Note: the PDK is modified. The flow below ran on ASAP7 with modified .lib files, in which the cells' delays, pin capacitances and power were randomly rescaled. The results are therefore not those of the original ASAP7. The other PDK files (.lef, .gds, wire RC) are unchanged.

`src/rtl/airi5c_hasti_arbiter2_pkg.sv`:
```
// airi5c_hasti_arbiter2_pkg: HASTI widths, transfer/response codes and arbiter owner encoding
package airi5c_hasti_arbiter2_pkg;
    localparam int HASTI_ADDR_WIDTH  = 32;
    localparam int HASTI_BUS_WIDTH   = 32;
    localparam int HASTI_SIZE_WIDTH  = 3;
    localparam int HASTI_BURST_WIDTH = 3;
    localparam int HASTI_PROT_WIDTH  = 4;
    localparam int HASTI_TRANS_WIDTH = 2;
    localparam logic [HASTI_TRANS_WIDTH-1:0] HASTI_TRANS_IDLE   = 2'b00;
    localparam logic [HASTI_TRANS_WIDTH-1:0] HASTI_TRANS_BUSY   = 2'b01;
    localparam logic [HASTI_TRANS_WIDTH-1:0] HASTI_TRANS_NONSEQ = 2'b10;
    localparam logic [HASTI_TRANS_WIDTH-1:0] HASTI_TRANS_SEQ    = 2'b11;
    localparam logic HASTI_RESP_OKAY  = 1'b0;
    localparam logic HASTI_RESP_ERROR = 1'b1;
    localparam logic [1:0] HASTI_ARB_OWNER_NONE = 2'd0;
    localparam logic [1:0] HASTI_ARB_OWNER_M0   = 2'd1;
    localparam logic [1:0] HASTI_ARB_OWNER_M1   = 2'd2;
    typedef struct packed {
        logic [HASTI_ADDR_WIDTH-1:0]  haddr;
        logic                         hwrite;
        logic [HASTI_SIZE_WIDTH-1:0]  hsize;
        logic [HASTI_BURST_WIDTH-1:0] hburst;
        logic [HASTI_PROT_WIDTH-1:0]  hprot;
        logic                         hmastlock;
        logic [HASTI_TRANS_WIDTH-1:0] htrans;
    } hasti_aph_t;
    localparam int HASTI_APH_WIDTH = $bits(hasti_aph_t);
    function automatic logic hasti_active(input logic [HASTI_TRANS_WIDTH-1:0] htrans);
        return htrans == HASTI_TRANS_NONSEQ || htrans == HASTI_TRANS_SEQ;
    endfunction
endpackage

```
`src/rtl/airi5c_hasti_arb_pend_buf.sv`:
```
// airi5c_hasti_arb_pend_buf: one-entry address-phase buffer; output selects buffered or live request
module airi5c_hasti_arb_pend_buf
    import airi5c_hasti_arbiter2_pkg::*;
(
    input  logic                       hclk,
    input  logic                       hreset,
    input  logic                       load,
    input  logic                       clear,
    input  logic [HASTI_APH_WIDTH-1:0] live,
    output logic                       valid,
    output logic [HASTI_APH_WIDTH-1:0] sel
);
    logic [HASTI_APH_WIDTH-1:0] pend;

    always_ff @(posedge hclk) begin
        if (hreset)
            valid <= 1'b0;
        else if (load)
            valid <= 1'b1;
        else if (clear)
            valid <= 1'b0;
    end

    always_ff @(posedge hclk) begin
        if (load)
            pend <= live;
    end

    assign sel = valid ? pend : live;
endmodule

```
`src/rtl/airi5c_hasti_arbiter2.sv`:
```
// airi5c_hasti_arbiter2: two-master HASTI arbiter with buffered losers; AIRI5C_HASTI_ARB_FIXED_PRIO_EN gives m0 fixed tie priority
module airi5c_hasti_arbiter2
    import airi5c_hasti_arbiter2_pkg::*;
#(
    parameter int NMASTERS         = 2,
    parameter int RESET_LAST_GRANT = 1
) (
    input  logic                         hclk,
    input  logic                         hreset,
    input  logic [HASTI_ADDR_WIDTH-1:0]  m0_haddr,
    input  logic                         m0_hwrite,
    input  logic [HASTI_SIZE_WIDTH-1:0]  m0_hsize,
    input  logic [HASTI_BURST_WIDTH-1:0] m0_hburst,
    input  logic [HASTI_PROT_WIDTH-1:0]  m0_hprot,
    input  logic                         m0_hmastlock,
    input  logic [HASTI_TRANS_WIDTH-1:0] m0_htrans,
    input  logic [HASTI_BUS_WIDTH-1:0]   m0_hwdata,
    output logic [HASTI_BUS_WIDTH-1:0]   m0_hrdata,
    output logic                         m0_hready,
    output logic                         m0_hresp,
    input  logic [HASTI_ADDR_WIDTH-1:0]  m1_haddr,
    input  logic                         m1_hwrite,
    input  logic [HASTI_SIZE_WIDTH-1:0]  m1_hsize,
    input  logic [HASTI_BURST_WIDTH-1:0] m1_hburst,
    input  logic [HASTI_PROT_WIDTH-1:0]  m1_hprot,
    input  logic                         m1_hmastlock,
    input  logic [HASTI_TRANS_WIDTH-1:0] m1_htrans,
    input  logic [HASTI_BUS_WIDTH-1:0]   m1_hwdata,
    output logic [HASTI_BUS_WIDTH-1:0]   m1_hrdata,
    output logic                         m1_hready,
    output logic                         m1_hresp,
    output logic [HASTI_ADDR_WIDTH-1:0]  s_haddr,
    output logic                         s_hwrite,
    output logic [HASTI_SIZE_WIDTH-1:0]  s_hsize,
    output logic [HASTI_BURST_WIDTH-1:0] s_hburst,
    output logic [HASTI_PROT_WIDTH-1:0]  s_hprot,
    output logic                         s_hmastlock,
    output logic [HASTI_TRANS_WIDTH-1:0] s_htrans,
    output logic [HASTI_BUS_WIDTH-1:0]   s_hwdata,
    input  logic [HASTI_BUS_WIDTH-1:0]   s_hrdata,
    input  logic                         s_hready,
    input  logic                         s_hresp
);
    generate
        if (NMASTERS != 2) begin : g_bad_nmasters
            $error("airi5c_hasti_arbiter2 supports exactly two masters");
        end
    endgenerate

    hasti_aph_t m0_live, m1_live, m0_src, m1_src, win;
    logic [1:0] pend_valid, live_req, req, load, clear;
    logic [1:0] data_owner, lock_owner, winner;
    logic       last_grant, tie_m0;

    assign m0_live = {m0_haddr, m0_hwrite, m0_hsize, m0_hburst, m0_hprot, m0_hmastlock, m0_htrans};
    assign m1_live = {m1_haddr, m1_hwrite, m1_hsize, m1_hburst, m1_hprot, m1_hmastlock, m1_htrans};

    airi5c_hasti_arb_pend_buf u_pend0 (
        .hclk  (hclk),
        .hreset(hreset),
        .load  (load[0]),
        .clear (clear[0]),
        .live  (m0_live),
        .valid (pend_valid[0]),
        .sel   (m0_src)
    );

    airi5c_hasti_arb_pend_buf u_pend1 (
        .hclk  (hclk),
        .hreset(hreset),
        .load  (load[1]),
        .clear (clear[1]),
        .live  (m1_live),
        .valid (pend_valid[1]),
        .sel   (m1_src)
    );

    assign m0_hready = data_owner == HASTI_ARB_OWNER_M0 ? s_hready : !pend_valid[0];
    assign m1_hready = data_owner == HASTI_ARB_OWNER_M1 ? s_hready : !pend_valid[1];
    assign m0_hresp  = data_owner == HASTI_ARB_OWNER_M0 ? s_hresp : HASTI_RESP_OKAY;
    assign m1_hresp  = data_owner == HASTI_ARB_OWNER_M1 ? s_hresp : HASTI_RESP_OKAY;
    assign m0_hrdata = s_hrdata;
    assign m1_hrdata = s_hrdata;

    // A live request only counts while the master sees hready; otherwise it is held, not new.
    assign live_req = {hasti_active(m1_htrans) && m1_hready, hasti_active(m0_htrans) && m0_hready};
    assign req      = pend_valid | live_req;

`ifdef AIRI5C_HASTI_ARB_FIXED_PRIO_EN
    assign tie_m0 = 1'b1;
`else
    assign tie_m0 = last_grant;
`endif

    always_comb begin
        winner = !s_hready                                   ? HASTI_ARB_OWNER_NONE :
                 lock_owner == HASTI_ARB_OWNER_M0 && req[0]  ? HASTI_ARB_OWNER_M0 :
                 lock_owner == HASTI_ARB_OWNER_M1 && req[1]  ? HASTI_ARB_OWNER_M1 :
                 req[0] && (!req[1] || tie_m0)               ? HASTI_ARB_OWNER_M0 :
                 req[1]                                      ? HASTI_ARB_OWNER_M1 :
                                                               HASTI_ARB_OWNER_NONE;
        win = winner == HASTI_ARB_OWNER_M1 ? m1_src : m0_src;
    end

    assign load[0]  = s_hready && live_req[0] && winner != HASTI_ARB_OWNER_M0;
    assign load[1]  = s_hready && live_req[1] && winner != HASTI_ARB_OWNER_M1;
    assign clear[0] = pend_valid[0] && winner == HASTI_ARB_OWNER_M0;
    assign clear[1] = pend_valid[1] && winner == HASTI_ARB_OWNER_M1;

    assign s_haddr     = win.haddr;
    assign s_hwrite    = win.hwrite;
    assign s_hsize     = win.hsize;
    assign s_hburst    = win.hburst;
    assign s_hprot     = win.hprot;
    assign s_hmastlock = win.hmastlock;
    assign s_htrans    = winner == HASTI_ARB_OWNER_NONE ? HASTI_TRANS_IDLE : win.htrans;
    assign s_hwdata    = data_owner == HASTI_ARB_OWNER_M0 ? m0_hwdata :
                         data_owner == HASTI_ARB_OWNER_M1 ? m1_hwdata : '0;

    always_ff @(posedge hclk) begin
        if (hreset) begin
            data_owner <= HASTI_ARB_OWNER_NONE;
            lock_owner <= HASTI_ARB_OWNER_NONE;
            last_grant <= RESET_LAST_GRANT != 0;
        end else if (s_hready) begin
            data_owner <= winner;
            lock_owner <= winner != HASTI_ARB_OWNER_NONE && win.hmastlock ? winner : HASTI_ARB_OWNER_NONE;
            if (winner != HASTI_ARB_OWNER_NONE)
                last_grant <= winner == HASTI_ARB_OWNER_M1;
        end
    end
endmodule

```
`config.mk`:
```
export PLATFORM = asap7
export DESIGN_NAME = airi5c_hasti_arbiter2
export DESIGN_NICKNAME = d
export VERILOG_FILES = /design/src/rtl/airi5c_hasti_arbiter2_pkg.sv /design/src/rtl/airi5c_hasti_arb_pend_buf.sv /design/src/rtl/airi5c_hasti_arbiter2.sv
export SDC_FILE = /design/constraint.sdc
export NUM_CORES = 1
export LEC_CHECK = 0
export BUFFER_PORTS_ARGS = -buffer_cell BUFx4_ASAP7_75t_R
export CAP_MARGIN = 5
export CORE_MARGIN = 2.5
export CORE_UTILIZATION = 28
export CORNER = WC
export CTS_BUF_LIST = BUFx4_ASAP7_75t_R
export CTS_CLUSTER_DIAMETER = 20
export DETAILED_ROUTE_END_ITERATION = 10
export HOLD_SLACK_MARGIN = 10.0
export PLACE_DENSITY = 0.51
export SLEW_MARGIN = 20
export SYNTH_ARGS = -nofsm -noshare
export SYNTH_HDL_FRONTEND = slang
export SYNTH_SLANG_ARGS = --single-unit
export WC_NLDM_LIB_FILES = /design/modified/asap7sc7p5t_AO_RVT_SS_nldm_211120.lib /design/modified/asap7sc7p5t_INVBUF_RVT_SS_nldm_220122.lib /design/modified/asap7sc7p5t_OA_RVT_SS_nldm_211120.lib /design/modified/asap7sc7p5t_SIMPLE_RVT_SS_nldm_211120.lib /design/modified/asap7sc7p5t_SEQ_RVT_SS_nldm_220123.lib
```
`constraint.sdc`:
```
# times in ps, capacitances in fF
create_clock -name hclk -period 850 [get_ports hclk]
set_input_delay 42.5 -clock hclk [delete_from_list [all_inputs] [get_ports hclk]]
set_output_delay 42.5 -clock hclk [all_outputs]
set_load 10 [all_outputs]
```
`asap7_excerpts/config.mk`:
```
# Excerpt of asap7/config.mk
# The design's config.mk overrides what is set with ?=.
export DONT_USE_CELLS          = *x1p*_ASAP7* *xp*_ASAP7*
export DONT_USE_CELLS          += SDF* ICG*
export MIN_ROUTING_LAYER       ?= M2
export MIN_CLK_ROUTING_LAYER   ?= M4
export MAX_ROUTING_LAYER       ?= M7
```
`asap7_excerpts/tech.lef`:
```
# Excerpt of asap7/lef/asap7_tech_1x_201209.lef
LAYER M2
  TYPE ROUTING ;
  DIRECTION HORIZONTAL ;
  WIDTH 0.018 ;
  PITCH 0.045 0.036 ;
END M2
LAYER M3
  TYPE ROUTING ;
  DIRECTION VERTICAL ;
  PITCH 0.036 ;
  WIDTH 0.018 ;
END M3
LAYER M4
  TYPE ROUTING ;
  DIRECTION HORIZONTAL ;
  PITCH 0.048 ;
  WIDTH 0.024 ;
END M4
LAYER M5
  TYPE ROUTING ;
  DIRECTION VERTICAL ;
  PITCH 0.048 ;
  WIDTH 0.024 ;
END M5
LAYER M6
  TYPE ROUTING ;
  DIRECTION HORIZONTAL ;
  PITCH 0.064 ;
  WIDTH 0.032 ;
END M6
LAYER M7
  TYPE ROUTING ;
  DIRECTION VERTICAL ;
  PITCH 0.064 ;
  WIDTH 0.032 ;
  TYPE ROUTING ;
  DIRECTION VERTICAL ;
END M7
# Excerpt of asap7/lef/asap7sc7p5t_28_R_1x_220121a.lef
SITE asap7sc7p5t
  CLASS CORE ;
  SIZE 0.054 BY 0.270 ;
END asap7sc7p5t
```
`asap7_excerpts/setRC.tcl`:
```
# Excerpt of asap7/setRC.tcl
# kohm/um and fF/um, for estimates until the routed wires are extracted.
set_layer_rc -layer M2 -resistance 4.62311E-02 -capacitance 1.84542E-01
set_layer_rc -layer M3 -resistance 3.63251E-02 -capacitance 1.53955E-01
set_layer_rc -layer M4 -resistance 2.03083E-02 -capacitance 1.89434E-01
set_layer_rc -layer M5 -resistance 1.93005E-02 -capacitance 1.71593E-01
set_layer_rc -layer M6 -resistance 1.18619E-02 -capacitance 1.76146E-01
set_layer_rc -layer M7 -resistance 1.25311E-02 -capacitance 1.47030E-01
set_wire_rc -signal -resistance 3.23151E-02 -capacitance 1.73323E-01
set_wire_rc -clock -resistance 5.13971E-02 -capacitance 1.44549E-01
```
`asap7_excerpts/modified/cells.lib`:
```
/* Modified .lib (not the original ASAP7 values) */
/* An excerpt, not the whole library; the values are the modified ones that the flow read. Cells:
   for some kinds of gate, the type with the most instances after synthesis of the first run. Some
   cells of the worst setup path after layout of the first run are included. Some of that path's
   arcs have their delay table, with only the index points near the path's slews and loads. Where
   several tables fit an arc's edges, the slowest sets its delay; tables that set no delay on this
   path are left out. Further tables are examples, with their first few index points only. Units and
   nominal conditions, the same in each file, are given once. Other cells, attributes and tables are
   omitted. */
/* /design/modified/asap7sc7p5t_AO_RVT_SS_nldm_211120.lib (modified) */
library (asap7sc7p5t_AO_RVT_SS_nldm_211120) {
  delay_model : table_lookup;
  capacitive_load_unit (1,ff);
  leakage_power_unit : "1pW";
  time_unit : "1ps";
  voltage_unit : "1V";
  nom_voltage : 0.63;
  lu_table_template (delay_template_7x7_x1) {
    variable_1 : input_net_transition;
    variable_2 : total_output_net_capacitance;
  }
  cell (AO21x1_ASAP7_75t_R) {
    area : 0.08748;
    leakage_power () {
      value : 1053.08;
    }
    pin (Y) {
      direction : output;
      function : "(A1 * A2) + (B)";
      timing () {
        related_pin : "B";
        timing_sense : positive_unate;
        timing_type : combinational;
        when : "(!A1 * A2)";
        cell_fall (delay_template_7x7_x1) {
          index_1 ("10, 20, 40");
          index_2 ("0.72, 1.44, 2.88, 5.76, 11.52, 23.04");
          values ( \
            "20.185, 23.0504, 27.9693, 36.9545, 54.3614, 88.934", \
            "21.6384, 24.511, 29.4299, 38.4161, 55.8303, 90.4059", \
            "24.5566, 27.4306, 32.3652, 41.3603, 58.7751, 93.3559" \
          );
        }
      }
    }
    pin (A1) {
      direction : input;
      capacitance : 0.627697;
      rise_capacitance : 0.627697;
      fall_capacitance : 0.618613;
    }
    pin (A2) {
      direction : input;
      capacitance : 0.644467;
      rise_capacitance : 0.644177;
      fall_capacitance : 0.644467;
    }
    pin (B) {
      direction : input;
      capacitance : 0.645552;
      rise_capacitance : 0.640916;
      fall_capacitance : 0.645552;
    }
  }
}
/* /design/modified/asap7sc7p5t_INVBUF_RVT_SS_nldm_220122.lib (modified) */
library (asap7sc7p5t_INVBUF_RVT_SS_nldm_211120) {
  lu_table_template (delay_template_7x7_x1) {
    variable_1 : input_net_transition;
    variable_2 : total_output_net_capacitance;
  }
  cell (BUFx2_ASAP7_75t_R) {
    area : 0.0729;
    leakage_power () {
      value : 1565.3;
    }
    pin (Y) {
      direction : output;
      function : "A";
      timing () {
        related_pin : "A";
        timing_sense : positive_unate;
        timing_type : combinational;
        cell_fall (delay_template_7x7_x1) {
          index_1 ("80, 160, 320");
          index_2 ("5.76, 11.52, 23.04");
          values ( \
            "41.7447, 51.2222, 69.4376", \
            "51.7997, 61.5213, 79.8544", \
            "64.8534, 74.9106, 93.314" \
          );
        }
      }
    }
    pin (A) {
      direction : input;
      capacitance : 0.56728;
      rise_capacitance : 0.56728;
      fall_capacitance : 0.56714;
    }
  }
  cell (BUFx4_ASAP7_75t_R) {
    area : 0.10206;
    pin (Y) {
      direction : output;
      function : "A";
      timing () {
        related_pin : "A";
        timing_sense : positive_unate;
        timing_type : combinational;
        cell_fall (delay_template_7x7_x1) {
          index_1 ("10, 20, 40");
          index_2 ("5.76, 11.52, 23.04");
          values ( \
            "30.4844, 36.3179, 46.3442", \
            "32.7654, 38.6101, 48.6331", \
            "37.5805, 43.4236, 53.47" \
          );
        }
      }
    }
    pin (A) {
      direction : input;
      capacitance : 0.572751;
      rise_capacitance : 0.572751;
      fall_capacitance : 0.571911;
    }
  }
  cell (INVx1_ASAP7_75t_R) {
    area : 0.04374;
    leakage_power () {
      value : 431.366;
    }
    pin (Y) {
      direction : output;
      function : "!A";
      timing () {
        related_pin : "A";
        timing_sense : negative_unate;
        timing_type : combinational;
        cell_rise (delay_template_7x7_x1) {
          index_1 ("5, 10, 20");
          index_2 ("0.72, 1.44, 2.88");
          values ( \
            "5.86226, 8.62775, 14.0884", \
            "6.90625, 9.69081, 15.1577", \
            "8.9739, 11.817, 17.2962" \
          );
        }
      }
    }
    pin (A) {
      direction : input;
      capacitance : 0.538252;
      rise_capacitance : 0.538252;
      fall_capacitance : 0.537644;
    }
  }
}
/* /design/modified/asap7sc7p5t_OA_RVT_SS_nldm_211120.lib (modified) */
library (asap7sc7p5t_OA_RVT_SS_nldm_211120) {
  lu_table_template (delay_template_7x7_x1) {
    variable_1 : input_net_transition;
    variable_2 : total_output_net_capacitance;
  }
  power_lut_template (power_template_7x7_x1) {
    variable_1 : input_transition_time;
    variable_2 : total_output_net_capacitance;
  }
  cell (OA211x2_ASAP7_75t_R) {
    area : 0.11664;
    leakage_power () {
      value : 2222.27;
    }
    pin (Y) {
      direction : output;
      function : "(A1 * B * C) + (A2 * B * C)";
      timing () {
        related_pin : "B";
        timing_sense : positive_unate;
        timing_type : combinational;
        when : "(A1 * A2 * C)";
        cell_fall (delay_template_7x7_x1) {
          index_1 ("20, 40, 80");
          index_2 ("1.44, 2.88");
          values ( \
            "31.0886, 34.4489", \
            "34.8818, 38.2398", \
            "43.0905, 46.3598" \
          );
        }
      }
      internal_power () {
        related_pin : "C";
        when : "(!A1 * A2 * B)";
        rise_power (power_template_7x7_x1) {
          index_1 ("5, 10, 20");
          index_2 ("1.44, 2.88, 5.76");
          values ( \
            "0.167277, 0.17166, 0.177893", \
            "0.16649, 0.170887, 0.177177", \
            "0.165105, 0.169851, 0.176053" \
          );
        }
      }
    }
    pin (A1) {
      direction : input;
      capacitance : 0.583748;
      rise_capacitance : 0.58057;
      fall_capacitance : 0.583748;
    }
    pin (A2) {
      direction : input;
      capacitance : 0.62101;
      rise_capacitance : 0.62101;
      fall_capacitance : 0.620429;
    }
    pin (B) {
      direction : input;
      capacitance : 0.470775;
      rise_capacitance : 0.470775;
      fall_capacitance : 0.464316;
    }
    pin (C) {
      direction : input;
      capacitance : 0.483951;
      rise_capacitance : 0.483951;
      fall_capacitance : 0.475067;
    }
  }
}
/* /design/modified/asap7sc7p5t_SIMPLE_RVT_SS_nldm_211120.lib (modified) */
library (asap7sc7p5t_SIMPLE_RVT_SS_nldm_211120) {
  lu_table_template (delay_template_7x7_x1) {
    variable_1 : input_net_transition;
    variable_2 : total_output_net_capacitance;
  }
  power_lut_template (power_template_7x7_x1) {
    variable_1 : input_transition_time;
    variable_2 : total_output_net_capacitance;
  }
  cell (AND2x2_ASAP7_75t_R) {
    area : 0.08748;
    leakage_power () {
      value : 1693.85;
    }
    pin (Y) {
      direction : output;
      function : "(A * B)";
      timing () {
        related_pin : "A";
        timing_sense : positive_unate;
        timing_type : combinational;
        cell_rise (delay_template_7x7_x1) {
          index_1 ("5, 10, 20");
          index_2 ("1.44, 2.88");
          values ( \
            "25.2151, 30.271", \
            "26.4858, 31.5392", \
            "28.8201, 33.8577" \
          );
        }
      }
    }
    pin (A) {
      direction : input;
      capacitance : 0.53252;
      rise_capacitance : 0.53252;
      fall_capacitance : 0.520213;
    }
    pin (B) {
      direction : input;
      capacitance : 0.583562;
      rise_capacitance : 0.582967;
      fall_capacitance : 0.583562;
    }
  }
  cell (MAJx2_ASAP7_75t_R) {
    area : 0.13122;
    leakage_power () {
      value : 1775.83;
    }
    pin (Y) {
      direction : output;
      function : "(A * B) + (A * C) + (B * C)";
      timing () {
        related_pin : "A";
        timing_sense : positive_unate;
        timing_type : combinational;
        cell_rise (delay_template_7x7_x1) {
          index_1 ("5, 10");
          index_2 ("1.44, 2.88");
          values ( \
            "16.8063, 19.9277", \
            "17.6148, 20.7275" \
          );
        }
      }
    }
    pin (A) {
      direction : input;
      capacitance : 0.561439;
      rise_capacitance : 0.56115;
      fall_capacitance : 0.561439;
    }
    pin (B) {
      direction : input;
      capacitance : 1.05669;
      rise_capacitance : 1.04821;
      fall_capacitance : 1.05669;
    }
    pin (C) {
      direction : input;
      capacitance : 0.891447;
      rise_capacitance : 0.891447;
      fall_capacitance : 0.889723;
    }
  }
  cell (NAND2x1_ASAP7_75t_R) {
    area : 0.08748;
    leakage_power () {
      value : 540.547;
    }
    pin (Y) {
      direction : output;
      function : "(!A) + (!B)";
      timing () {
        related_pin : "A";
        timing_sense : negative_unate;
        timing_type : combinational;
        cell_rise (delay_template_7x7_x1) {
          index_1 ("5, 10");
          index_2 ("0.72, 1.44, 2.88");
          values ( \
            "10.5673, 13.9181, 20.4784", \
            "11.7281, 15.1076, 21.6952" \
          );
        }
      }
    }
    pin (A) {
      direction : input;
      capacitance : 0.934148;
      rise_capacitance : 0.934148;
      fall_capacitance : 0.901344;
    }
    pin (B) {
      direction : input;
      capacitance : 0.933688;
      rise_capacitance : 0.933596;
      fall_capacitance : 0.933688;
    }
  }
  cell (NOR2x1_ASAP7_75t_R) {
    area : 0.08748;
    leakage_power () {
      value : 987.347;
    }
    pin (Y) {
      direction : output;
      function : "(!A * !B)";
      timing () {
        related_pin : "A";
        timing_sense : negative_unate;
        timing_type : combinational;
        cell_rise (delay_template_7x7_x1) {
          index_1 ("5, 10");
          index_2 ("0.72, 1.44");
          values ( \
            "9.2035, 12.2726", \
            "10.2807, 13.3725" \
          );
        }
      }
      internal_power () {
        related_pin : "B";
        rise_power (power_template_7x7_x1) {
          index_1 ("5, 10");
          index_2 ("0.72, 1.44");
          values ( \
            "0.245316, 0.248887", \
            "0.238739, 0.243022" \
          );
        }
      }
    }
    pin (A) {
      direction : input;
      capacitance : 0.836782;
      rise_capacitance : 0.812652;
      fall_capacitance : 0.836782;
    }
    pin (B) {
      direction : input;
      capacitance : 0.850532;
      rise_capacitance : 0.850532;
      fall_capacitance : 0.848999;
    }
  }
  cell (OR2x2_ASAP7_75t_R) {
    area : 0.08748;
    leakage_power () {
      value : 1837.36;
    }
    pin (Y) {
      direction : output;
      function : "(A) + (B)";
      timing () {
        related_pin : "A";
        timing_sense : positive_unate;
        timing_type : combinational;
        cell_rise (delay_template_7x7_x1) {
          index_1 ("5, 10, 20");
          index_2 ("1.44, 2.88, 5.76");
          values ( \
            "25.9746, 31.2581, 40.8207", \
            "27.8496, 33.1281, 42.7208", \
            "31.4024, 36.6673, 46.237" \
          );
        }
      }
    }
    pin (A) {
      direction : input;
      capacitance : 0.487225;
      rise_capacitance : 0.478582;
      fall_capacitance : 0.487225;
    }
    pin (B) {
      direction : input;
      capacitance : 0.501426;
      rise_capacitance : 0.501426;
      fall_capacitance : 0.500389;
    }
  }
}
/* /design/modified/asap7sc7p5t_SEQ_RVT_SS_nldm_220123.lib (modified) */
library (asap7sc7p5t_SEQ_RVT_SS_nldm_220123) {
  lu_table_template (delay_template_7x7) {
    variable_1 : input_net_transition;
    variable_2 : total_output_net_capacitance;
  }
  power_lut_template (passive_power_template_7x1) {
    variable_1 : input_transition_time;
  }
  cell (DFFHQNx1_ASAP7_75t_R) {
    area : 0.2916;
    leakage_power () {
      value : 1763.01;
    }
    pin (QN) {
      direction : output;
      function : "IQN";
    }
    pin (CLK) {
      direction : input;
      capacitance : 0.5181;
      rise_capacitance : 0.518018;
      fall_capacitance : 0.5181;
      internal_power () {
        when : "(!D * !QN)";
        fall_power (passive_power_template_7x1) {
          index_1 ("5, 10");
          values ( \
            "0.609258, 0.606419" \
          );
        }
      }
    }
    pin (D) {
      direction : input;
      capacitance : 0.608682;
      rise_capacitance : 0.608682;
      fall_capacitance : 0.601642;
    }
    ff (IQN,IQNN) {
      clocked_on : "CLK";
      next_state : "!D";
    }
  }
  cell (DFFHQNx3_ASAP7_75t_R) {
    area : 0.32076;
    pin (QN) {
      direction : output;
      function : "IQN";
      timing () {
        related_pin : "CLK";
        timing_sense : non_unate;
        timing_type : rising_edge;
        cell_fall (delay_template_7x7) {
          index_1 ("10, 20, 40");
          index_2 ("23.04, 46.08, 92.16");
          values ( \
            "162.441, 204.596, 279.725", \
            "165.818, 208.023, 283.151", \
            "172.482, 214.688, 289.817" \
          );
        }
      }
    }
    pin (CLK) {
      direction : input;
      capacitance : 0.51907;
      rise_capacitance : 0.51907;
      fall_capacitance : 0.518349;
    }
    pin (D) {
      direction : input;
      capacitance : 0.609046;
      rise_capacitance : 0.609046;
      fall_capacitance : 0.601976;
    }
    ff (IQN,IQNN) {
      clocked_on : "CLK";
      next_state : "!D";
    }
  }
}
```
The following results are with the modified .lib, not the original.
Word level (Yosys, flattened, before mapping)
Cells that the tools add are included.
- shift-type cells: 0
- eq/ne operators: 12
- divide/modulo/power cells: 0
- multipliers: 0
- add/subtract/negate cells: 0
- order comparisons: 0
- bitwise gates (word level): 1
- reduce and logical (&&, ||, !) cells: 23
- muxes and demuxes: 20
- operator list (kind ; number):
    $mux 46 ; 3
    $mux 32 ; 2
    $eq 2x2->1 const B ; 7
    $mux 2 ; 7
    $logic_and 1x1->1 ; 12
    $mux 1 ; 8
    $eq 2x1->1 const B ; 3
    $reduce_bool 2->1 ; 3
    $logic_not 1->1 ; 3
    $logic_or 1x1->1 ; 3
    $logic_not 2->1 ; 1
    $ne 2x1->1 const B ; 1
    $ne 2x2->1 const B ; 1
    $or 2x2->2 ; 1
    $reduce_and 2->1 ; 1
- input bits: 192
- bits in latches: 0
- output and inout bits: 146
- register bits: 99
- memory bits (writable): 0
- logic and storage cells: 63
- memories kept: 0
- bits in read-only memories: 0

Longest topological paths before layout
Gate-level depths: netlist of the first run.
- depth after elaboration: 15
- gate-level depth with buffers: 8
- mapped depth without buffers: 5

Cells and area by module
From an unflattened synthesis of the first run, not the netlist that was laid out.
- cell total of the unflattened synthesis: 757
- area, all modules: 89.988 µm²
- by module, submodules not included (module ; cells each ; seq. area each (µm²) ; instances ; area each (µm²)):
    airi5c_hasti_arb_pend_buf ; 255 ; 13.705 ; 2 ; 32.776
    airi5c_hasti_arbiter2 ; 247 ; 1.458 ; 1 ; 24.436

Least setup slack after synthesis of the first run
Ideal clock, no wire load.
- path type: reg2out
- from: reg u_pend0.valid
- to: out s_haddr[13]
- setup slack: 521.8 ps
- data arrival time: 285.7 ps
- required time: 807.5 ps
- buffers on the path: 2
- stages on the path, launching flop included: 7
- path through: DFFHQNx1 > NAND2x2 > AOI21x1 > BUFx2 > BUFx2 > OA211x2 > NOR2x1
- cells in the longest elaborated chain, start to end: 11
- elaborated cells between the ends (all ways): 13
- those cells by class: eq/ne (1); mux (7); bitwise (1); reduce/logical (4)
- ends and longest elaborated chain (item ; line ; source):
    start, declared ; airi5c_hasti_arb_pend_buf.sv:10 ; output logic valid,
    start signal, assigned ; airi5c_hasti_arb_pend_buf.sv:17 ; valid <= 1'b0;
    start signal, assigned ; airi5c_hasti_arb_pend_buf.sv:19 ; valid <= 1'b1;
    start signal, assigned ; airi5c_hasti_arb_pend_buf.sv:21 ; valid <= 1'b0;
    $logic_not 1->1 ; airi5c_hasti_arbiter2.sv:78 ; assign m0_hready = data_owner == HASTI_ARB_OWNER_M0 ? s_hready : !pend_valid[0];
    $mux 1 ; airi5c_hasti_arbiter2.sv:78 ;
    $logic_and 1x1->1 ; airi5c_hasti_arbiter2.sv:86 ; assign live_req = {hasti_active(m1_htrans) && m1_hready, hasti_active(m0_htrans) && m0_hready};
    $or 2x2->2 ; airi5c_hasti_arbiter2.sv:87 ; assign req = pend_valid | live_req;
    $logic_and 1x1->1 ; airi5c_hasti_arbiter2.sv:99 ; req[0] && (!req[1] || tie_m0) ? HASTI_ARB_OWNER_M0 :
    $mux 2 ; airi5c_hasti_arbiter2.sv:99 ;
    $mux 2 ; airi5c_hasti_arbiter2.sv:98 ; lock_owner == HASTI_ARB_OWNER_M1 && req[1] ? HASTI_ARB_OWNER_M1 :
    $mux 2 ; airi5c_hasti_arbiter2.sv:97 ; lock_owner == HASTI_ARB_OWNER_M0 && req[0] ? HASTI_ARB_OWNER_M0 :
    $mux 2 ; airi5c_hasti_arbiter2.sv:96 ; winner = !s_hready ? HASTI_ARB_OWNER_NONE :
    $eq 2x2->1 ; airi5c_hasti_arbiter2.sv:102 ; win = winner == HASTI_ARB_OWNER_M1 ? m1_src : m0_src;
    $mux 46 (*) ; airi5c_hasti_arbiter2.sv:102 ;
    end, declared ; airi5c_hasti_arbiter2.sv:32 ; output logic [HASTI_ADDR_WIDTH-1:0] s_haddr,
Mark *: on every way between the ends. The rest lies on a longest branch, timed or not.

Final worst setup path of the first run
- from: reg u_pend1.valid
- to: out s_haddr[26]
- cells in the longest elaborated chain, start to end: 13
- elaborated cells between the ends (all ways): 16
- those cells by class: eq/ne (1); mux (8); bitwise (1); reduce/logical (6)
- ends and longest elaborated chain (item ; line ; source):
    start, declared ; airi5c_hasti_arb_pend_buf.sv:10 ;
    start signal, assigned ; airi5c_hasti_arb_pend_buf.sv:17 ;
    start signal, assigned ; airi5c_hasti_arb_pend_buf.sv:19 ;
    start signal, assigned ; airi5c_hasti_arb_pend_buf.sv:21 ;
    $logic_not 1->1 ; airi5c_hasti_arbiter2.sv:79 ; assign m1_hready = data_owner == HASTI_ARB_OWNER_M1 ? s_hready : !pend_valid[1];
    $mux 1 ; airi5c_hasti_arbiter2.sv:79 ;
    $logic_and 1x1->1 ; airi5c_hasti_arbiter2.sv:86 ;
    $or 2x2->2 ; airi5c_hasti_arbiter2.sv:87 ;
    $logic_not 1->1 ; airi5c_hasti_arbiter2.sv:99 ;
    $logic_or 1x1->1 ; airi5c_hasti_arbiter2.sv:99 ;
    $logic_and 1x1->1 ; airi5c_hasti_arbiter2.sv:99 ;
    $mux 2 ; airi5c_hasti_arbiter2.sv:99 ;
    $mux 2 ; airi5c_hasti_arbiter2.sv:98 ;
    $mux 2 ; airi5c_hasti_arbiter2.sv:97 ;
    $mux 2 ; airi5c_hasti_arbiter2.sv:96 ;
    $eq 2x2->1 ; airi5c_hasti_arbiter2.sv:102 ;
    $mux 46 (*) ; airi5c_hasti_arbiter2.sv:102 ;
Marks and branches as above.

Use of the excerpt's cells after synthesis of the first run
- cells by type (cell type ; number ; area (µm²)):
    NOR2x1 ; 141 ; 12.335
    BUFx2 ; 100 ; 7.290
    DFFHQNx1 ; 99 ; 28.868
    OA211x2 ; 88 ; 10.264
    NAND2x1 ; 86 ; 7.523
    AO21x1 ; 72 ; 6.299
    INVx1 ; 10 ; 0.437
    AND2x2 ; 5 ; 0.437
    OR2x2 ; 4 ; 0.350
    MAJx2 ; 2 ; 0.262
    other types (17) ; 108 ; 13.866
    all cells ; 715 ; 87.932

Slew, load and delay along the final worst setup path of the first run
Loads are pin plus wire capacitance. Wire resistance can move a delay away from a plain table lookup.
- path type: reg2out
- clock arrival at the launching flip-flop: 63.3 ps
- arcs (cell type ; pins ; edges ; wire delay to the input (ps) ; slew at the input (ps) ; fanout ; load (fF) ; cell delay (ps) ; arrival at the output (ps)):
    DFFHQNx3 ; CLK -> QN ; rise -> fall ; 0.0 ; 33.1 ; 36 ; 31.46 ; 177.5 ; 240.7
    AO21x1 ; A1 -> Y ; fall -> fall ; 6.1 ; 159.8 ; 3 ; 2.73 ; 45.4 ; 292.2
    AO21x1 ; B -> Y ; fall -> fall ; 0.1 ; 23.8 ; 22 ; 16.21 ; 65.9 ; 358.2
    BUFx2 ; A -> Y ; fall -> fall ; 9.2 ; 117.5 ; 25 ; 19.28 ; 64.7 ; 432.1
    OA211x2 ; B -> Y ; fall -> fall ; 8.4 ; 78.6 ; 1 ; 0.72 ; 41.2 ; 481.7
    AO21x1 ; B -> Y ; fall -> fall ; 0.1 ; 12.1 ; 1 ; 0.77 ; 20.7 ; 502.4
    BUFx4 ; A -> Y ; fall -> fall ; 0.1 ; 11.2 ; 1 ; 10.57 ; 34.8 ; 537.3
- data arrival time: 538.8 ps
- required time: 807.5 ps
- setup slack: 268.7 ps

The following results are with the modified .lib, not the original.
==> run_results.csv, run 1 <==
group,metric,value,unit
routing,wl_m4,275,um
sta,skew,8.03,ps
finish,areaGrowthSynthToFinish,36.0,%
sta,tightest_slew,224,ps
synthesis,yosysSeqAreaShare,0.328,
sta,finalMaxSlewViolations,0,
finish,fin_cells,1136,
clock_network,clk_latency,66,ps
clock_network,numCtsBuffers,9,
routing,wl_m2,947,um
sta,finalCriticalPeriod,581,ps
synthesis,synth_top_area_frac,0.328,
placement,place_ws,329,ps
critical_path,cp-end-kind,"output port",
sta,max_freq,1720,MHz
floorplan,ios,338,
global_route,grt_max_degree,64,
synthesis,synth_warnings,1,
floorplan,initial_core_util,0.288,
critical_path,cp_top_family,"flip-flops",
clock_network,clk_path_buf_depth,2,
sta,setup_tns,0,ps
critical_path,critical_path_buf_inv_count,2,
routing,drt_iter0_drc,111,
floorplan,coreArea,305,um^2
critical_path,critical_path.max_fanout,36,
clock_network,postCtsSetupBuffers,0,
critical_path,cp.required,808,ps
sta,setup_viol,0,
synthesis,syn_avg_cell_area,0.123,um^2
critical_path,slowest_delay,177,ps
clock_network,cts.sinks,99,
floorplan,die_h,22.7,um
routing,drtAntennaViolNets,0,
critical_path,cp.arrival,539,ps
synthesis,netlist-cell-type-count,27,
clock_network,cts_tree,"done",
finish,stdcell_area,120,um^2
power,finalPower,0.503,mW
critical_path,cp-start-kind,"flip-flop",
finish,fin_util,0.392,
finish,num_antenna_cells,0,
routing,dr.pass1.iters,4,
synthesis,async_flop_share,0,
routing,via_per_inst,6.43,
finish,layout-drive-gt1-share,0.558,
floorplan,num_rows,64,
synthesis,synth-main-ff-cell,"DFFHQNx1",
routing,num_vias,7310,
critical_path,crit_path_frequent_cell,"AO21x1",
critical_path,cp_slowest_cell,"DFFHQNx3",
status,status,"completed",
synthesis,synth_cells,715,
placement,portBuffers,241,
global_route,gr-total-overflow,0,
synthesis,syn-num-nets,907,
sta,grt_setup_unrepaired,"false",
global_route,grt_util_all_layers,0.0612,
power,p_leak,1100,nW
clock_network,clkSlewWorstSetupHoldPaths,33,ps
sta,finalCritPeriodShare,0.684,
clock_network,holdBufCountCts,119,
placement,numPlacedInstances,972,
floorplan,die_w,22.7,um
sta,slew-limit-headroom,0.300,
critical_path,crit_type,"flip-flop to output port",
worst_hold_path,hp-class,"primary input to flip-flop",
critical_path,worstPathCellList,"AO21x1, AO21x1, BUFx2, OA211x2, AO21x1, BUFx4",
synthesis,synth_common_cells,"141 x NOR2x1, 100 x BUFx2, 99 x DFFHQNx1, 88 x OA211x2, 86 x NAND2x1",
global_route,first_global_vias,6840,
clock_network,cts.repair.resized,0,
routing,finalWirelength,2710,um
clock_network,cts-root-buf,"BUFx4",
synthesis,syn_area,87.9,um^2
floorplan,dieArea,516,um^2
global_route,grt_pass1_wl,3950,um
placement,gp_congestion,0.527,
routing,wl_per_cell,2.39,um
synthesis,netlist_top_cells_area,"DFFHQNx1 33%, NOR2x1 14%, OA211x2 12%",
power,ir_drop,0.957,mV
power,p_per_area,4200,mW/mm^2
placement,dp_hpwl,2090,um
finish,nNetsFinal,1195,
synthesis,yosysMostFrequentCell,"NOR2x1",
sta,hold_viol_final,0,
routing,dr_wl_m3,1130,um
clock_network,htree_levels,3,
sta,setup_ws,269,ps
synthesis,yosys.area.top_type,"DFFHQNx1",
placement,placed_cell_area,106,um^2
sta,holdWs,14.0,ps
synthesis,synth_seq_cells,99,
routing,drc,0,
flow_run,maxCapViolCount,0,
registers in the layout (all words and copies together), names as in the netlist:
| signal | cells |
|---|---|
| u_pend1.pend | 46 |
| u_pend0.valid | 1 |
| u_pend1.valid | 1 |
| last_grant | 1 |
| u_pend0.pend | 46 |
| data_owner | 2 |
| lock_owner | 2 |
area by class of cell:
type	count	area, um^2
Sequential cell	99	28.9
Timing Repair Buffer	398	36.6
Multi-Input combinational cell	482	47.6
Tap cell	128	3.73
Inverter	13	0.642
Clock inverter	7	1.15
Fill cell	1559	186
Clock buffer	9	0.919
worst reg2reg max path, stage by stage, from the launching register on:
cell	delay, ps
DFFHQNx3	177
NAND2x2	50
AND5x2	136
BUFx2	105
AO21x2	37
path summary, 6_finish.rpt:
check             cells after the start                to  slack, ps        startpoint
setup / recovery                      6       s_haddr[26]        269     u_pend1.valid
hold / removal                        3  u_pend1.pend[21]         14       m1_haddr[7]
setup reg to reg                      4  u_pend0.pend[24]        328     u_pend1.valid
hold reg to reg                       2  u_pend0.pend[40]         74  u_pend0.pend[40]
cell families (layout without fill, tap and decap cells):
family | count (synthesis) | count (layout) | synth area share
AND/OR/NAND/NOR | 242 | 242 | 0.247
AO/OA/AOI/OAI | 238 | 238 | 0.291
buffers and inverters | 134 | 427 | 0.131
flip-flops | 99 | 99 | 0.328
adder cells (fa/ha/maj) | 2 | 2 | 0.00298
cell usage in the layout (no fill, tap or decap):
cell | Yosys | layout
BUFx4 | 0 | 250
BUFx2 | 100 | 152
NOR2x1 | 141 | 141
DFFHQNx1 | 99 | 97
OA211x2 | 88 | 88
NAND2x1 | 86 | 86
AO21x1 | 72 | 72
AO22x1 | 33 | 33
AO21x2 | 30 | 30
INVx1 | 10 | 11
OA21x2 | 10 | 10
AND2x2 | 5 | 5
OR2x2 | 4 | 4
INVx2 | 2 | 3
NAND2x2 | 2 | 2
MAJx2 | 2 | 2
AOI21x1 | 2 | 2
AND3x1 | 2 | 2
AND5x2 | 2 | 2
INVx5 | 0 | 2
BUFx16f | 0 | 2
BUFx5 | 1 | 2
DFFHQNx3 | 0 | 2
INVx4 | 1 | 1
OAI21x1 | 1 | 1
AO221x1 | 1 | 1
AO33x2 | 1 | 1
INVx6 | 0 | 1
CKINVDCx11 | 0 | 1
CKINVDCx6p67 | 0 | 1
BUFx3 | 5 | 1
power by group:
part           leakage [nW]  total, mW  switching (mW)  internal [mW]
combinational           909      0.187          0.0825          0.103
sequential              171      0.255          0.0241          0.231
clock                  20.2     0.0611          0.0450         0.0161
layer usage:
layer | share of wire | vias up | global-route usage
M6 | 0.0041 | 4 | 0.00251
M2 | 0.35 | 3685 | 0.118
M1 | - | 2964 | -
M4 | 0.10 | 253 | 0.0323
M7 | 0 | - | 0
M5 | 0.13 | 27 | 0.0429
M3 | 0.42 | 377 | 0.109
(Power assumes the default switching activity.)
==> run 2, diff against run 1 <==
clock period = 580 ps   (was 850 ps; I/O delays follow)
The following results are with the modified .lib, not the original.
==> run 2 against run 1 <==
First-iteration DRC count rose by 14%. Sequential cell count is the same. Clock skew shrank 0.48 ps. Die area unchanged. Sequential power up 46%. Via count increased by 3.4%. Hold slack got worse by 0.13 ps. Clock-buffer cell count is the same. Cell count grew 4.8%. Combinational power up 49%. Non-clock buffer count grew 55. Sequential share of layout area is 0.82 points lower. Largest cell class unchanged. Largest power group unchanged.
==> run_results.csv, run 2 (synthesized netlist as in run 1, its figures left out) <==
group,metric,value,unit
sta,skew,7.54,ps
clock_network,cts.repair.resized,0,
finish,multiInputGateArea,47.6,um^2
finish,fin_util,0.406,
finish,layout_common_cells,"250 x BUFx4, 204 x BUFx2, 141 x NOR2x1",
finish,fillers,1558,
sta,grt_setup_unrepaired,"false",
floorplan,die_h,22.7,um
routing,dr.pass1.iters,4,
sta,finalCriticalPeriod,503,ps
placement,gp_congestion,0.531,
critical_path,crit_path_frequent_cell,"AO21x1",
finish,areaGrowthSynthToFinish,40.8,%
clock_network,htree_levels,3,
routing,finalWirelength,2760,um
routing,wl_m4,272,um
floorplan,num_rows,64,
worst_hold_path,hp-class,"primary input to flip-flop",
clock_network,clk_latency,65,ps
clock_network,numCtsBuffers,9,
critical_path,crit_type,"flip-flop to output port",
finish,reg_top3,"u_pend0.pend (46), u_pend1.pend (46)",
critical_path,cp-start-kind,"flip-flop",
clock_network,cts.sinks,99,
placement,place_ws,152,ps
placement,placed_cell_area,106,um^2
sta,finalCritPeriodShare,0.868,
sta,hold_viol_final,0,
power,p_per_area,5990,mW/mm^2
flow_run,maxCapViolCount,0,
status,status,"completed",
global_route,gr-total-overflow,0,
global_route,grt_util_all_layers,0.0622,
sta,setup_ws,76.7,ps
finish,num_antenna_cells,0,
sta,tightest_slew,225,ps
sta,holdWs,13.9,ps
critical_path,slowest_delay,147,ps
finish,nNetsFinal,1250,
critical_path,cp_top_family,"compound AO/OA/AOI/OAI gates",
placement,dp_hpwl,2070,um
clock_network,cts-root-buf,"BUFx4",
sta,finalMaxSlewViolations,0,
finish,layout-drive-gt1-share,0.580,
floorplan,initial_core_util,0.288,
routing,wl_m2,979,um
critical_path,critical_path_buf_inv_count,2,
floorplan,coreArea,305,um^2
placement,portBuffers,241,
global_route,grt_max_degree,95,
floorplan,ios,338,
routing,via_per_inst,6.35,
routing,drc,0,
finish,final_common_cell,"BUFx4",
global_route,first_global_vias,7152,
power,finalPower,0.741,mW
critical_path,cp_slowest_cell,"DFFHQNx3",
critical_path,critPathLaunch,"u_pend1.valid",
critical_path,worstPathCellList,"AO21x1, AO21x1, BUFx3, OA211x2, AO21x1, BUFx4",
critical_path,critical_path.max_fanout,27,
power,p_leak,1140,nW
routing,drtAntennaViolNets,0,
worst_hold_path,hold_path_startpoint,"m1_haddr[4]",
clock_network,cts_tree,"done",
sta,slew-limit-headroom,0.297,
finish,ff_latch_area,28.9,um^2
routing,drt_iter0_drc,127,
finish,stdcell_area,124,um^2
sta,setup_tns,0,ps
floorplan,dieArea,516,um^2
routing,dr_wl_m3,1150,um
critical_path,cp-end-kind,"output port",
floorplan,die_w,22.7,um
clock_network,clk_path_buf_depth,2,
finish,fin_cells,1191,
critical_path,cp.required,551,ps
clock_network,clkSlewWorstSetupHoldPaths,36,ps
global_route,grt_pass1_wl,4030,um
placement,numPlacedInstances,971,
critical_path,cp.arrival,474,ps
power,ir_drop,1.21,mV
routing,num_vias,7557,
sta,setup_viol,0,
critical_path,rr_startpoint,"u_pend1.valid",
sta,max_freq,1990,MHz
routing,wl_per_cell,2.32,um
==> run 2: changes by cell type in the layout (fill, tap and decap cells not counted), sizes merged <==
cell     previous run  this run
BUF               407       462
CKINVDC             2         3
INV                18        17
==> run 2: power by group <==
| group | internal (mW) | total [mW] | switching [mW] |
|---|---|---|---|
| Combinational | 0.154 | 0.278 | 0.123 |
| Sequential | 0.338 | 0.373 | 0.0351 |
| Clock | 0.0234 | 0.0898 | 0.0663 |
| Total | 0.515 | 0.741 | 0.225 |
==> run 2: area by class of cell <==
cell class / count / area share
Sequential cell: 99 / 0.234
Tap cell: 128 / 0.0302
Multi-Input combinational cell: 482 / 0.384
Clock inverter: 7 / 0.0108
Inverter: 13 / 0.00518
Timing Repair Buffer: 453 / 0.328
Clock buffer: 9 / 0.00742
==> run 2: worst paths after layout <==
| kind | end | slack (ps) | cells past startpoint |
|---|---|---|---|
| worst min-delay path | u_pend1.pend[18] | 14 | 4 |
| worst min register to register | u_pend0.pend[40] | 75 | 2 |
| worst max-delay path | s_haddr[26] | 77 | 6 |
| worst max register to register | u_pend0.pend[45] | 181 | 5 |
==> run 2: layer usage <==
layer	GRT usage	vias to the layer above
M1	-	3074
M2	0.119	3802
M3	0.113	402
M4	0.0317	248
M5	0.0435	27
M6	0.00251	4
M7	0	-
==> run 2: what timing repair did <==
action,4_1_cts,5_1_grt
endpoints found under the hold margin,97,17
hold buffers,186,17
setup buffers,0,0
==> run 2: worst min-delay path, stage by stage <==
cell and delay, ps:
BUFx2 15, BUFx4 24, BUFx2 17, AO21x1 18
